<file path="config.mk">
export PLATFORM = asap7
export DESIGN_NAME = rf_synth_prog_flat
export DESIGN_NICKNAME = d
export VERILOG_FILES = /design/src/rtl/rf_synth_prog_if.sv /design/src/rtl/rf_synth_prog.sv /design/src/flat_wrapper.sv
export SDC_FILE = /design/constraint.sdc
export NUM_CORES = 1
export LEC_CHECK = 0
export BUFFER_PORTS_ARGS = -buffer_cell BUFx4_ASAP7_75t_R
export CORE_MARGIN = 1
export CORE_UTILIZATION = 60
export CORNER = BC
export CTS_BUF_LIST = BUFx8_ASAP7_75t_R BUFx16f_ASAP7_75t_R
export CTS_CLUSTER_SIZE = 24
export DETAILED_ROUTE_END_ITERATION = 12
export PLACE_DENSITY = 0.83
export SLEW_MARGIN = 0
export SYNTH_ARGS = -nofsm -noshare
export SYNTH_HDL_FRONTEND = slang
export SYNTH_SLANG_ARGS = --single-unit
</file>
<file path="constraint.sdc">
# times in ps, capacitances in fF
create_clock -name clk_6M -period 460 [get_ports clk_6M]
set_clock_uncertainty 5 [all_clocks]
set_input_delay 92 -clock clk_6M [delete_from_list [all_inputs] [get_ports clk_6M]]
set_output_delay 92 -clock clk_6M [all_outputs]
set_load 3 [all_outputs]
</file>
<file path="src/rtl/rf_synth_prog_if.sv">
// rf_synth_prog_if: hop request, register and 3-wire radio bus signals
// shared between the hop-selection side (master) and rf_synth_prog (slave).
interface rf_synth_prog_if;
  logic       p_033us;
  logic [6:0] fk;
  logic       fk_chg_p;
  logic       rxmode;
  logic [3:0] regi_IF_offset;
  logic [3:0] regi_synth_addr;
  logic [9:0] regi_settle_time;
  logic       rf_sen_n;
  logic       rf_sclk;
  logic       rf_sdata;
  logic       fkset_p;
  logic       busy;
  logic       fk_err;

  modport master (
    output p_033us, fk, fk_chg_p, rxmode, regi_IF_offset, regi_synth_addr,
           regi_settle_time,
    input  rf_sen_n, rf_sclk, rf_sdata, fkset_p, busy, fk_err
  );

  modport slave (
    input  p_033us, fk, fk_chg_p, rxmode, regi_IF_offset, regi_synth_addr,
           regi_settle_time,
    output rf_sen_n, rf_sclk, rf_sdata, fkset_p, busy, fk_err
  );
endinterface

</file>
<file path="src/rtl/rf_synth_prog.sv">
// rf_synth_prog: turns a hop channel into a synthesizer frequency word,
// shifts it out MSB first on a 3-wire bus (4 clk_6M cycles per bit), waits
// for PLL settling and pulses fkset_p. Requests arriving mid-frame are held
// pending so a frame on the wire is never cut short.
// Optional feature: define RF_PROG_PARITY_EN to append an odd-parity bit
// (17-bit frame); undefined gives the plain 16-bit frame.
module rf_synth_prog (
  input logic            clk_6M,
  input logic            rstz,
  rf_synth_prog_if.slave bus
);
`ifdef RF_PROG_PARITY_EN
  localparam int FRAME_BITS = 17;
`else
  localparam int FRAME_BITS = 16;
`endif
  localparam logic [4:0] LAST_BIT = 5'(FRAME_BITS - 1);

  typedef enum logic [1:0] {IDLE, LOAD, SHIFT, SETTLE} state_t;

  state_t                state_reg;
  logic                  pend_reg;
  logic [FRAME_BITS-1:0] shift_reg;
  logic [1:0]            phase_reg;
  logic [4:0]            bit_reg;
  logic [9:0]            tick_reg;
  logic                  sen_n_reg;
  logic                  sclk_reg;
  logic                  sdata_reg;
  logic                  fkset_reg;
  logic                  busy_reg;
  logic                  fk_err_reg;

  logic [6:0]            fk_clamped;
  logic [11:0]           freq;
  logic [15:0]           word;
  logic [FRAME_BITS-1:0] frame;
  logic [1:0]            phase_next;
  logic [9:0]            tick_next;
  logic                  settle_done;

  // Frame contents are only meaningful in LOAD, where they are captured.
  assign fk_clamped = (bus.fk > 7'd78) ? 7'd78 : bus.fk;
  assign freq       = 12'd2402 + {5'd0, fk_clamped}
                    - (bus.rxmode ? {8'd0, bus.regi_IF_offset} : 12'd0);
  assign word       = {bus.regi_synth_addr, freq};
`ifdef RF_PROG_PARITY_EN
  // Odd parity: the extra bit makes the total count of ones odd.
  assign frame      = {word, ~^word};
`else
  assign frame      = word;
`endif

  // Bit phase 0-1 keeps sclk low, 2-3 high; wraps to the next bit after 3.
  assign phase_next  = phase_reg + 2'd1;
  // A tick in the current SETTLE cycle already counts toward the target.
  assign tick_next   = tick_reg + {9'd0, bus.p_033us};
  assign settle_done = (bus.regi_settle_time == 10'd0) ||
                       (tick_next == bus.regi_settle_time);

  // Request/serialise/settle sequencer with all bus outputs registered.
  always_ff @(posedge clk_6M or negedge rstz) begin
    if (!rstz) begin
      state_reg  <= IDLE;
      pend_reg   <= 1'b0;
      shift_reg  <= '0;
      phase_reg  <= 2'd0;
      bit_reg    <= 5'd0;
      tick_reg   <= 10'd0;
      sen_n_reg  <= 1'b1;
      sclk_reg   <= 1'b0;
      sdata_reg  <= 1'b0;
      fkset_reg  <= 1'b0;
      busy_reg   <= 1'b0;
      fk_err_reg <= 1'b0;
    end else begin
      fkset_reg <= 1'b0;
      case (state_reg)
        IDLE: begin
          if (bus.fk_chg_p) begin
            state_reg <= LOAD;
            busy_reg  <= 1'b1;
          end
        end
        LOAD: begin
          fk_err_reg <= (bus.fk > 7'd78);
          shift_reg  <= frame;
          sdata_reg  <= frame[FRAME_BITS-1];
          sen_n_reg  <= 1'b0;
          sclk_reg   <= 1'b0;
          phase_reg  <= 2'd0;
          bit_reg    <= 5'd0;
          pend_reg   <= bus.fk_chg_p;
          state_reg  <= SHIFT;
        end
        SHIFT: begin
          phase_reg <= phase_next;
          sclk_reg  <= phase_next[1];
          if (bus.fk_chg_p) pend_reg <= 1'b1;
          if (phase_reg == 2'd3) begin
            if (bit_reg == LAST_BIT) begin
              sen_n_reg <= 1'b1;
              sdata_reg <= 1'b0;
              sclk_reg  <= 1'b0;
              if (pend_reg || bus.fk_chg_p) begin
                // Superseded channel: reload instead of settling.
                pend_reg  <= 1'b0;
                state_reg <= LOAD;
              end else begin
                tick_reg  <= 10'd0;
                state_reg <= SETTLE;
              end
            end else begin
              bit_reg   <= bit_reg + 5'd1;
              shift_reg <= shift_reg << 1;
              sdata_reg <= shift_reg[FRAME_BITS-2];
            end
          end
        end
        SETTLE: begin
          if (bus.fk_chg_p) begin
            // New request wins, even over a coincident fkset_p.
            state_reg <= LOAD;
          end else if (settle_done) begin
            fkset_reg <= 1'b1;
            busy_reg  <= 1'b0;
            state_reg <= IDLE;
          end else begin
            tick_reg <= tick_next;
          end
        end
        default: state_reg <= IDLE;
      endcase
    end
  end

  assign bus.rf_sen_n = sen_n_reg;
  assign bus.rf_sclk  = sclk_reg;
  assign bus.rf_sdata = sdata_reg;
  assign bus.fkset_p  = fkset_reg;
  assign bus.busy     = busy_reg;
  assign bus.fk_err   = fk_err_reg;
endmodule

</file>
<file path="src/flat_wrapper.sv">
// flat-port wrapper written by rule: the top's interface ports become plain ports
module rf_synth_prog_flat 
  (clk_6M, rstz, bus_p_033us, bus_fk, bus_fk_chg_p, bus_rxmode, bus_regi_IF_offset, bus_regi_synth_addr, bus_regi_settle_time, bus_rf_sen_n, bus_rf_sclk, bus_rf_sdata, bus_fkset_p, bus_busy, bus_fk_err);
  rf_synth_prog_if bus_i ();
  input logic clk_6M;
  input logic rstz;
  input wire logic [$bits(bus_i.p_033us)-1:0] bus_p_033us;
  input wire logic [$bits(bus_i.fk)-1:0] bus_fk;
  input wire logic [$bits(bus_i.fk_chg_p)-1:0] bus_fk_chg_p;
  input wire logic [$bits(bus_i.rxmode)-1:0] bus_rxmode;
  input wire logic [$bits(bus_i.regi_IF_offset)-1:0] bus_regi_IF_offset;
  input wire logic [$bits(bus_i.regi_synth_addr)-1:0] bus_regi_synth_addr;
  input wire logic [$bits(bus_i.regi_settle_time)-1:0] bus_regi_settle_time;
  output wire logic [$bits(bus_i.rf_sen_n)-1:0] bus_rf_sen_n;
  output wire logic [$bits(bus_i.rf_sclk)-1:0] bus_rf_sclk;
  output wire logic [$bits(bus_i.rf_sdata)-1:0] bus_rf_sdata;
  output wire logic [$bits(bus_i.fkset_p)-1:0] bus_fkset_p;
  output wire logic [$bits(bus_i.busy)-1:0] bus_busy;
  output wire logic [$bits(bus_i.fk_err)-1:0] bus_fk_err;
  assign bus_i.p_033us = bus_p_033us;
  assign bus_i.fk = bus_fk;
  assign bus_i.fk_chg_p = bus_fk_chg_p;
  assign bus_i.rxmode = bus_rxmode;
  assign bus_i.regi_IF_offset = bus_regi_IF_offset;
  assign bus_i.regi_synth_addr = bus_regi_synth_addr;
  assign bus_i.regi_settle_time = bus_regi_settle_time;
  assign bus_rf_sen_n = bus_i.rf_sen_n;
  assign bus_rf_sclk = bus_i.rf_sclk;
  assign bus_rf_sdata = bus_i.rf_sdata;
  assign bus_fkset_p = bus_i.fkset_p;
  assign bus_busy = bus_i.busy;
  assign bus_fk_err = bus_i.fk_err;
  rf_synth_prog u_core (.clk_6M(clk_6M), .rstz(rstz), .bus(bus_i));
endmodule
</file>
==> results.sh, run 1 <==
export IMPL_synth_area_um2=41.5
export IMPL_async_flop_share_pct=100
export IMPL_drc=0
export IMPL_p_sw_uw=251
export IMPL_netSwitchingFraction_pct=39.9
export IMPL_finalSetupTns_ps=0
export IMPL_drtAntennaViolNets=0
export IMPL_core_area_um2=66.9
export IMPL_crit_required_ps=487
export IMPL_cp_start_kind="primary input"
export IMPL_rows=30
export IMPL_die_area_um2=106
export IMPL_end_kind="register"
export IMPL_hpwlAfterDp_um=544
export IMPL_power_frac_comb_pct=47.9
export IMPL_cap_violations=0
export IMPL_cts_root_buf="BUFx8"
export IMPL_drtIter0Drc=100
export IMPL_hold_class="register to register"
export IMPL_grt_pass1_wl_um=1220
export IMPL_p_int_uw=379
export IMPL_peakVddDrop_v=0.00372
export IMPL_yosys_warnings=1
export IMPL_io_pins=36
export IMPL_numCtsBuffers=5
export IMPL_p_seq_share_pct=35.4
export IMPL_final_hold_viol_count=0
export IMPL_gp_congestion=0.542
export IMPL_cts_num_sinks=40
export IMPL_grt_ovfl_total=0
export IMPL_path_class="primary input to register"
export IMPL_htreeDepth=2
export IMPL_rsz0062_at_grt="no"
export IMPL_p_per_area_nw_per_um2=13000
export IMPL_die_y_um=10.3
export IMPL_yosysSeqAreaShare_pct=36.6
export IMPL_cp_arrival_ps=371
export IMPL_p_clk_share_pct=16.7
export IMPL_clock_fmax_mhz=2910
export IMPL_layout_drive_gt1_share_pct=32.7
export IMPL_place_ws_ps=79.2
export IMPL_cts_tree="built"
export IMPL_worstMarginPinSlew_ps=88.9
export IMPL_synth_seq_cells=40
export IMPL_die_w_um=10.3
export IMPL_vias=2944
export IMPL_finalCriticalPeriod_ps=344
export IMPL_path_max_fanout=7
export IMPL_wl_per_cell_um=1.63
export IMPL_wl_um=710
export IMPL_drt_vias_per_instance=6.75
export IMPL_area_growth_pct=17.2
export IMPL_fin_ws_ps=116
export IMPL_cts_setup_buffers=0
export IMPL_grtUsageTotal_pct=8.53
export IMPL_final_nets=407
export IMPL_holdBufCountCts=0
export IMPL_synthCells=307
export IMPL_post_cts_resized=0
export IMPL_antenna_diode_count=0
export IMPL_slew_viol_final=0
export IMPL_setup_violations=0
export IMPL_avgSynthCellArea_um2=0.135
export IMPL_status="completed"
export IMPL_port_buffer_count=35
export IMPL_fin_crit_sh_pct=74.7
export IMPL_clk_pin_slew_ps=13
export IMPL_clockBufferDepth=2
export IMPL_firstDrtPassIters=4
export IMPL_ys_types=38
export IMPL_relSlewSlack_pct=72.2
export IMPL_power_leakage_uw=0.0262
export IMPL_start_util_pct=62.0
export IMPL_synth_flop_cell="DFFASRHQNx1"
export IMPL_grt_pass1_vias=2738
export IMPL_clock_latency_ps=37
export IMPL_grt_max_degree=41
export IMPL_largest_register_ff_count=15
==> path summary, 6_finish.rpt <==
check / cells after the start / slack [ps] / endpoint / start
setup / recovery: 15 / 116 / u_core.shift_reg[7] / bus_fk[1]
hold / removal: 1 / 34 / u_core.shift_reg[11] / u_core.shift_reg[11]
setup reg to reg: 8 / 146 / u_core.tick_reg[6] / u_core.tick_reg[0]
hold reg to reg: 1 / 34 / u_core.shift_reg[11] / u_core.shift_reg[11]
max in group asynchronous: 1 / 349 / u_core.bus.rf_sen_n / rstz
min in group asynchronous: 1 / 59 / u_core.shift_reg[6] / rstz
==> cell families (layout without fill, tap and decap cells) <==
logic type / count (synthesis) / in the layout / synth area share, %
AND/OR/NAND/NOR: 105 / 105 / 23.1
flip-flops: 40 / 40 / 36.6
other: 1 / 40 / 0.105
XOR/XNOR: 23 / 23 / 8.93
buffers and inverters: 52 / 82 / 6.68
AO/OA/AOI/OAI: 80 / 80 / 22.4
adder cells (fa/ha/maj): 6 / 6 / 2.25
==> cell usage in the layout, fill, tap and decap left out, types with 8 or more instances in the layout <==
master       count
BUFx4           35
AND3x1          15
OR3x1           10
NOR2x1          17
OAI21x1         10
OR4x1            8
DFFASRHQNx1     40
XNOR2x2         17
TIEHIx1         40
OR2x2           10
OA211x2          8
AO21x1          26
INVx1           39
NAND2x1         18
AND2x2          16
==> through the flow <==
step                instance area [um2]  total power, uW  hold WS, ps  instances  utilization (%)
global route                       48.6              652         36.0        436             72.6
finish                             48.6              630         34.2        436             72.6
global placement                   47.4              523         33.2        428             70.9
floorplan                          43.2              494         31.8        346                -
CTS                                48.6              631         34.1        436             72.6
detailed placement                 47.4              526         33.8        428             70.9
==> power by group through the flow <==
stage	clock network, uW	registers, uW	logic, uW
final	105	223	302
after detailed placement	0	225	301
after floorplan	0	203	291
after CTS	106	223	302
after global placement	0	225	298
after global routing	110	227	315
==> Yosys cell counts, drive strengths merged, types with 2 or more instances <==
library cell	instances	area share [%]
AO221	2	0.77
NAND2	18	3.8
OAI21	10	2.8
AO222	3	1.3
AOI21	5	1.4
OR3	12	2.6
AOI22	5	1.8
OA22	2	0.70
FA	2	0.98
AND3	15	3.2
AND2	16	3.4
MAJ	4	1.3
OR2	11	2.4
XNOR2	18	7.0
AO21	26	5.5
OAI22	7	2.5
AO22	2	0.63
XOR2	5	1.9
INV	39	4.1
OR4	10	2.5
OA21	7	1.7
BUF	13	2.6
OA211	8	2.2
OR5	4	1.1
NOR2	17	3.6
DFFASRHQN	40	37
==> per-layer routing <==
layer	routed length (um)	vias up	share of wire, %	global-route usage (%)
M3	340	164	48	16.2
M7	0	-	0	0
M5	27	0	3.8	3.04
M4	67	19	9.4	2.28
M6	0	0	0	0
M1	-	1148	-	-
M2	274	1613	39	20.3
==> worst max-delay path, cell delays in order <==
cell and delay, ps:
BUFx4 18, AND4x1 23, OA21x2 24, OR2x2 19, AND2x2 15, OA21x2 15
AOI21x1 10, FAx1 29, INVx1 10, MAJx2 20, MAJx2 21, MAJx2 20
OR3x1 24, AO21x1 17, OA21x2 13
==> final cells by class <==
type	count	area, um2
multi-input combinational	214	23.5
fill	357	18.3
sequential	40	15.2
timing repair buffer	35	3.57
tap	60	1.75
tie	40	1.75
inverter	39	1.71
clock buffer	6	1.05
clock inverter	2	0.117
No activity file was read; power rests on OpenSTA's default activity.
==> run 2, diff against run 1 <==
--- a/config.mk
+++ b/config.mk
@@ -7,12 +7,12 @@
 export LEC_CHECK = 0
 export BUFFER_PORTS_ARGS = -buffer_cell BUFx4_ASAP7_75t_R
 export CORE_MARGIN = 1
-export CORE_UTILIZATION = 60
+export CORE_UTILIZATION = 59
 export CORNER = BC
 export CTS_BUF_LIST = BUFx8_ASAP7_75t_R BUFx16f_ASAP7_75t_R
 export CTS_CLUSTER_SIZE = 24
 export DETAILED_ROUTE_END_ITERATION = 12
-export PLACE_DENSITY = 0.83
+export PLACE_DENSITY = 0.82
 export SLEW_MARGIN = 0
 export SYNTH_ARGS = -nofsm -noshare
 export SYNTH_HDL_FRONTEND = slang
==> constraint.sdc (replaced) <==
# times in ps, capacitances in fF
create_clock -name clk_6M -period 360 [get_ports clk_6M]
set_clock_uncertainty 5 [all_clocks]
set_input_delay 72 -clock clk_6M [delete_from_list [all_inputs] [get_ports clk_6M]]
set_output_delay 72 -clock clk_6M [all_outputs]
set_load 3 [all_outputs]
==> run 2 against run 1 <==
  * Non-clock buffer count grew 4
  * Count of clock-buffer cells in the layout fell by 1
  * Highest routed layer unchanged
  * Critical path depth down 1
  * Setup slack got worse by 62 ps
  * Largest power group unchanged
  * Cell area is 0.57% higher
  * Combinational power increased by 33%
  * Sequential cell count unchanged
  * Clock power up 22%
  * Cell count rose by 0.92%
==> results.sh, run 2 (synthesized netlist as in run 1, its figures left out) <==
export IMPL_largest_register_ff_count=15
export IMPL_path_max_fanout=6
export IMPL_grtUsageTotal_pct=8.36
export IMPL_p_clk_share_pct=15.8
export IMPL_crit_required_ps=378
export IMPL_drt_vias_per_instance=6.92
export IMPL_layout_drive_gt1_share_pct=33.4
export IMPL_hold_class="register to register"
export IMPL_clockBufferDepth=2
export IMPL_grt_use_m4_pct=2.16
export IMPL_grt_pass1_vias=2756
export IMPL_end_kind="register"
export IMPL_crit_chain="BUFx4, OR2x2, OA21x2, OR2x2, AND2x2, OA21x2, AOI21x1, FAx1, BUFx3, FAx1, XOR2x2, XNOR2x2, OAI22x1, AO21x1"
export IMPL_grt_pass1_wl_um=1210
export IMPL_final_nets=411
export IMPL_crit_family="compound AO/OA/AOI/OAI gates"
export IMPL_p_int_uw=481
export IMPL_rows=30
export IMPL_clock_fmax_mhz=3270
export IMPL_netSwitchingFraction_pct=40.5
export IMPL_setup_violations=0
export IMPL_p_per_area_nw_per_um2=16500
export IMPL_cap_violations=0
export IMPL_gp_congestion=0.571
export IMPL_cp_depth=14
export IMPL_r2r_start="u_core.tick_reg[0]"
export IMPL_drtIter0Drc=127
export IMPL_final_hold_viol_count=0
export IMPL_most_common_layout_cells="DFFASRHQNx1 (40), TIEHIx1 (40), INVx1 (39)"
export IMPL_drc=0
export IMPL_fin_ws_ps=54.1
export IMPL_cts_setup_buffers=0
export IMPL_p_seq_share_pct=34.6
export IMPL_cts_root_buf="BUFx8"
export IMPL_firstDrtPassIters=3
export IMPL_relSlewSlack_pct=72.5
export IMPL_holdBufCountCts=0
export IMPL_m3_usage_pct=15.7
export IMPL_dp_cells=432
export IMPL_path_class="primary input to register"
export IMPL_area_growth_pct=17.9
export IMPL_core_area_um2=67.4
export IMPL_cp_start_kind="primary input"
export IMPL_n_fill_cell=372
export IMPL_reg2reg_to="u_core.tick_reg[6]"
export IMPL_htreeDepth=2
export IMPL_clock_latency_ps=36
export IMPL_rr_worst_depth=8
export IMPL_place_ws_ps=16.4
export IMPL_numCtsBuffers=5
export IMPL_wl_per_cell_um=1.60
export IMPL_status="completed"
export IMPL_cts_num_sinks=40
export IMPL_peakVddDrop_v=0.00443
export IMPL_slew_viol_final=0
export IMPL_drtAntennaViolNets=0
export IMPL_die_area_um2=108
export IMPL_p_sw_uw=327
export IMPL_cp_arrival_ps=324
export IMPL_antenna_diode_count=0
export IMPL_post_cts_resized=0
export IMPL_rsz0062_at_grt="no"
export IMPL_clk_pin_slew_ps=13
export IMPL_hp_start="u_core.shift_reg[11]"
export IMPL_power_leakage_uw=0.0264
export IMPL_wl_um=703
export IMPL_reg2reg_slack_ps=57
export IMPL_start_util_pct=61.6
export IMPL_vias=3044
export IMPL_io_pins=36
export IMPL_die_y_um=10.4
export IMPL_power_frac_comb_pct=49.6
export IMPL_grt_max_degree=41
export IMPL_hpwlAfterDp_um=546
export IMPL_grt_busiest_layer="M2"
export IMPL_finalNonFillerCells=440
export IMPL_worstMarginPinSlew_ps=88.1
export IMPL_finalCriticalPeriod_ps=306
export IMPL_die_w_um=10.4
export IMPL_port_buffer_count=35
export IMPL_cp_num_buf_inv=2
export IMPL_worstHoldEndpoint="u_core.shift_reg[11]"
export IMPL_finalSetupTns_ps=0
export IMPL_cp_slowest_cell="XOR2x2"
export IMPL_grt_ovfl_total=0
export IMPL_fin_crit_sh_pct=85.0
export IMPL_min_path_cells=1
export IMPL_m2_usage_pct=20.4
export IMPL_slowest_delay_ps=28
export IMPL_cts_tree="built"
-- run 2: layout make-up --
cell class	count	area [um2]	share of cell area (%)
Tap cell	60	1.75	3.58
Multi-Input combinational cell	214	23.5	48.1
Inverter	39	1.71	3.49
Clock inverter	3	0.219	0.447
Clock buffer	5	0.875	1.79
Sequential cell	40	15.2	31.0
Timing Repair Buffer	39	3.92	8.02
Tie cell	40	1.75	3.58
-- run 2: worst max-delay path by stage --
stage | start | to | slack, ps
after detailed placement | bus_fk[4] | u_core.shift_reg[4] | 16
final | bus_fk[4] | u_core.shift_reg[4] | 54
after CTS | bus_fk[4] | u_core.shift_reg[4] | 54
after floorplan | bus_fk[0] | u_core.shift_reg[7] | 28
after global routing | bus_fk[1] | u_core.shift_reg[7] | 48
after global placement | bus_fk[4] | u_core.shift_reg[4] | 19
-- run 2: per-layer routing --
layer / vias to the layer above / part of all wire [%] / wire, um
M1: 1156 / - / -
M2: 1696 / 40 / 279
M3: 173 / 47 / 331
M4: 19 / 9.5 / 67
M5: 0 / 3.4 / 24
M6: 0 / 0 / 0
M7: - / 0 / 0
-- run 2: worst register-to-register path, stage delays in order (launching register included) --
cell and delay [ps]:
DFFASRHQNx1 58, OR2x2 27, OR5x1 46, XNOR2x1 20, OR4x1 27, OR5x1 37
AOI22x1 15, OR2x2 27, AO221x2 27
-- run 2: power groups by stage --
| stage | combinational (uW) | sequential, uW | clock (uW) |
|---|---|---|---|
| 5_1_grt | 419 | 284 | 133 |
| 6_report | 401 | 280 | 128 |
| 3_3_place_gp | 396 | 281 | 0 |
| 3_5_place_dp | 399 | 282 | 0 |
| 2_1_floorplan | 372 | 259 | 0 |
| 4_1_cts | 401 | 279 | 129 |
-- run 2: metrics by stage --
stage / hold WS (ps) / cell area [um2] / total power [uW] / utilization [%]
detailed placement: 33.6 / 47.8 / 682 / 71.0
CTS: 33.8 / 48.9 / 808 / 72.6
floorplan: 31.8 / 43.2 / 631 / -
finish: 34.3 / 48.9 / 809 / 72.6
global placement: 33.3 / 47.8 / 677 / 71.0
global route: 35.5 / 48.9 / 836 / 72.6
==> run 3, diff against run 2 <==
--- a/config.mk
+++ b/config.mk
@@ -5,14 +5,15 @@
 export SDC_FILE = /design/constraint.sdc
 export NUM_CORES = 1
 export LEC_CHECK = 0
+export ABC_AREA = 1
 export BUFFER_PORTS_ARGS = -buffer_cell BUFx4_ASAP7_75t_R
 export CORE_MARGIN = 1
-export CORE_UTILIZATION = 59
+export CORE_UTILIZATION = 54
 export CORNER = BC
 export CTS_BUF_LIST = BUFx8_ASAP7_75t_R BUFx16f_ASAP7_75t_R
 export CTS_CLUSTER_SIZE = 24
 export DETAILED_ROUTE_END_ITERATION = 12
-export PLACE_DENSITY = 0.82
+export PLACE_DENSITY = 0.78
 export SLEW_MARGIN = 0
 export SYNTH_ARGS = -nofsm -noshare
 export SYNTH_HDL_FRONTEND = slang
==> constraint.sdc (replaced) <==
# times in ps, capacitances in fF
create_clock -name clk_6M -period 250 [get_ports clk_6M]
set_clock_uncertainty 5 [all_clocks]
set_input_delay 50 -clock clk_6M [delete_from_list [all_inputs] [get_ports clk_6M]]
set_output_delay 50 -clock clk_6M [all_outputs]
set_load 3 [all_outputs]
==> run 3 against run 2 <==
  * The flow now finishes with violations (negative setup slack)
  * Hold slack lost 16 ps
  * Sequential cell count unchanged
  * Wire length rose by 20%
  * Total power decreased by 42%
  * Combinational power down 69%
  * Critical path depth is 1 lower
  * Count of clock-buffer cells in the layout unchanged
  * Non-clock buffer count increased by 63
  * Largest power group is now the clock network
==> results.sh, run 3 <==
export IMPL_synthTopCellsByArea="DFFASRHQNx1 (31%), NAND2x1 (7.3%), OAI21x1 (6.5%)"
export IMPL_holdBufCountCts=0
export IMPL_most_common_layout_cells="BUFx3 (62), INVx1 (58), DFFASRHQNx1 (40), TIEHIx1 (40)"
export IMPL_crit_chain="BUFx3, XOR2x2, XOR2x2, OAI21x1, NOR2x1, NAND2x1, NOR3x1, NAND2x1, OAI21x1, AOI21x1, BUFx6f, NAND2x2, NAND2x2"
export IMPL_m2_usage_pct=16.7
export IMPL_crit_family="simple AND/OR/NAND/NOR gates"
export IMPL_rsz0062_at_grt="yes"
export IMPL_p_per_area_nw_per_um2=7430
export IMPL_wl_per_cell_um=1.46
export IMPL_htreeDepth=2
export IMPL_cts_tree="built"
export IMPL_grt_pass1_wl_um=1460
export IMPL_cts_root_buf="BUFx8"
export IMPL_violations="negative setup slack"
export IMPL_rr_worst_depth=13
export IMPL_drt_vias_per_instance=5.93
export IMPL_vias=3428
export IMPL_grtUsageTotal_pct=8.18
export IMPL_port_buffer_count=35
export IMPL_final_nets=541
export IMPL_layout_drive_gt1_share_pct=39.2
export IMPL_slowest_delay_ps=56
export IMPL_cp_num_buf_inv=2
export IMPL_r2r_start="u_core.tick_reg[0]"
export IMPL_yosysSeqAreaShare_pct=31.5
export IMPL_grt_use_m4_pct=1.83
export IMPL_clockBufferDepth=2
export IMPL_crit_required_ps=269
export IMPL_synthCells=371
export IMPL_reg2reg_slack_ps=-15
export IMPL_final_hold_viol_count=0
export IMPL_reg2reg_to="u_core.tick_reg[1]"
export IMPL_avgSynthCellArea_um2=0.130
export IMPL_hold_ws_ps=18.5
export IMPL_hpwlAfterDp_um=699
export IMPL_numCtsBuffers=5
export IMPL_n_fill_cell=430
export IMPL_die_w_um=11.4
export IMPL_path_class="register to register"
export IMPL_p_int_uw=317
export IMPL_gp_congestion=0.541
export IMPL_grt_ovfl_total=0
export IMPL_p_seq_share_pct=33.8
export IMPL_cp_arrival_ps=283
export IMPL_worstMarginPinSlew_ps=80.4
export IMPL_path_max_fanout=6
export IMPL_async_flop_share_pct=100
export IMPL_antenna_diode_count=0
export IMPL_synth_area_leader_cell="DFFASRHQNx1"
export IMPL_io_pins=36
export IMPL_start_util_pct=55.8
export IMPL_die_y_um=11.4
export IMPL_netSwitchingFraction_pct=32.3
export IMPL_status="finished with violations"
export IMPL_end_kind="register"
export IMPL_grt_max_degree=41
export IMPL_clock_fmax_mhz=3780
export IMPL_grt_busiest_layer="M3"
export IMPL_cp_slowest_cell="DFFASRHQNx1"
export IMPL_hold_class="primary input to async pin"
export IMPL_drtIter0Drc=57
export IMPL_ys_types=37
export IMPL_relSlewSlack_pct=74.9
export IMPL_cap_violations=0
export IMPL_multi_input_area_um2=29.6
export IMPL_power_leakage_uw=0.0406
export IMPL_core_area_um2=86.3
export IMPL_drc=0
export IMPL_clk_pin_slew_ps=12
export IMPL_peakVddDrop_v=0.00333
export IMPL_cts_num_sinks=40
export IMPL_yosys_warnings=1
export IMPL_layout_commonest_cell="BUFx3"
export IMPL_synth_common_cells="INVx1 (62), DFFASRHQNx1 (40), NAND2x1 (40)"
export IMPL_synth_area_um2=48.2
export IMPL_synth_seq_cells=40
export IMPL_synth_top_area_share_pct=31.5
export IMPL_slew_viol_final=0
export IMPL_drtAntennaViolNets=0
export IMPL_regArea_um2=15.2
export IMPL_power_frac_comb_pct=26.7
export IMPL_grt_pass1_vias=3450
export IMPL_p_clk_share_pct=39.5
export IMPL_largest_register_ff_count=15
export IMPL_setup_violations=12
export IMPL_wl_um=843
export IMPL_fin_ws_ps=-14.6
export IMPL_finalCriticalPeriod_ps=265
export IMPL_m3_usage_pct=19.1
export IMPL_die_area_um2=131
export IMPL_p_sw_uw=152
export IMPL_crit_start="u_core.tick_reg[0]"
export IMPL_placed_cell_area_um2=60.5
export IMPL_fin_crit_sh_pct=106
export IMPL_rows=34
export IMPL_synth_flop_cell="DFFASRHQNx1"
export IMPL_clock_latency_ps=37
export IMPL_firstDrtPassIters=4
export IMPL_area_growth_pct=31.2
export IMPL_finalInstanceArea_um2=63.2
export IMPL_synthMostInstantiatedCell="INVx1"
export IMPL_cp_start_kind="register"
==> run 3: cell count changes after synthesis, moves of 9 or more <==
cell and delta:
OAI21x1 +17, INVx1 +23, NAND2x1 +22, NAND2x2 +13
XNOR2x2 -15, XOR2x2 +11, AOI21x1 +12, NOR2x1 +15
NAND3x1 +12, OR2x2 -9, OR3x1 -10
==> run 3: per-layer routing <==
metal  vias up  wire (um)
M7           -          0
M6           0          0
M5           0         15
M4          17         54
M3         145        476
M2        1855        295
M1        1411          -
==> run 3: final cells by class <==
class / count / share of cell area, %
multi-input combinational: 251 / 46.8
sequential: 40 / 24.0
timing repair buffer: 102 / 16.1
inverter: 69 / 5.49
tap: 68 / 3.14
tie: 40 / 2.77
clock buffer: 5 / 1.39
clock inverter: 3 / 0.346
==> run 3: per-stage QoR <==
step	setup slack [ps]	total power (uW)	TNS, ps	std cells	utilization [%]
6_report	-14.6	469	-139	578	73.2
5_1_grt	-25.0	484	-280	578	73.2
4_1_cts	-17.4	469	-174	575	72.2
3_5_place_dp	-45.1	282	-576	563	70.1
3_3_place_gp	-41.3	280	-520	563	70.1
2_1_floorplan	-38.2	238	-321	410	-
==> run 3: worst max path at each step <==
stage | end | depth (start not counted)
global placement | u_core.shift_reg[6] | 16
detailed placement | u_core.shift_reg[6] | 16
floorplan | u_core.shift_reg[6] | 15
finish | u_core.tick_reg[1] | 13
global route | u_core.tick_reg[0] | 13
CTS | u_core.tick_reg[2] | 13
==> run 3: power by group through the flow <==
| stage | combinational, uW | sequential, uW | clock [uW] |
|---|---|---|---|
| floorplan | 75.8 | 162 | 0 |
| global placement | 118 | 162 | 0 |
| detailed placement | 119 | 162 | 0 |
| CTS | 123 | 159 | 187 |
| global route | 131 | 159 | 194 |
| finish | 125 | 159 | 185 |
==> run 3: timing repair <==
item	CTS	global route
endpoints found under the setup margin	18	20
resized for setup	11	10
setup buffers	4	3
pin swaps	33	14
==> run 3: kinds of logic (layout without fill, tap and decap cells) <==
group	count (synthesis)	after routing	synth area share, %
adder cells (fa/ha/maj)	2	2	0.848
flip-flops	40	40	31.5
buffers and inverters	79	179	9.23
AND/OR/NAND/NOR	139	139	30.8
other	1	40	0.0908
XOR/XNOR	21	21	7.08
AO/OA/AOI/OAI	89	89	20.5
==> run 3: worst register-to-register path, stage delays in order (launching register included) <==
cell and delay, ps:
DFFASRHQNx1 56, BUFx3 23, XOR2x2 28, XOR2x2 21, OAI21x1 7, NOR2x1 9, NAND2x1 11, NOR3x1 11
NAND2x1 11, OAI21x1 12, AOI21x1 17, BUFx6f 21, NAND2x2 10, NAND2x2 7
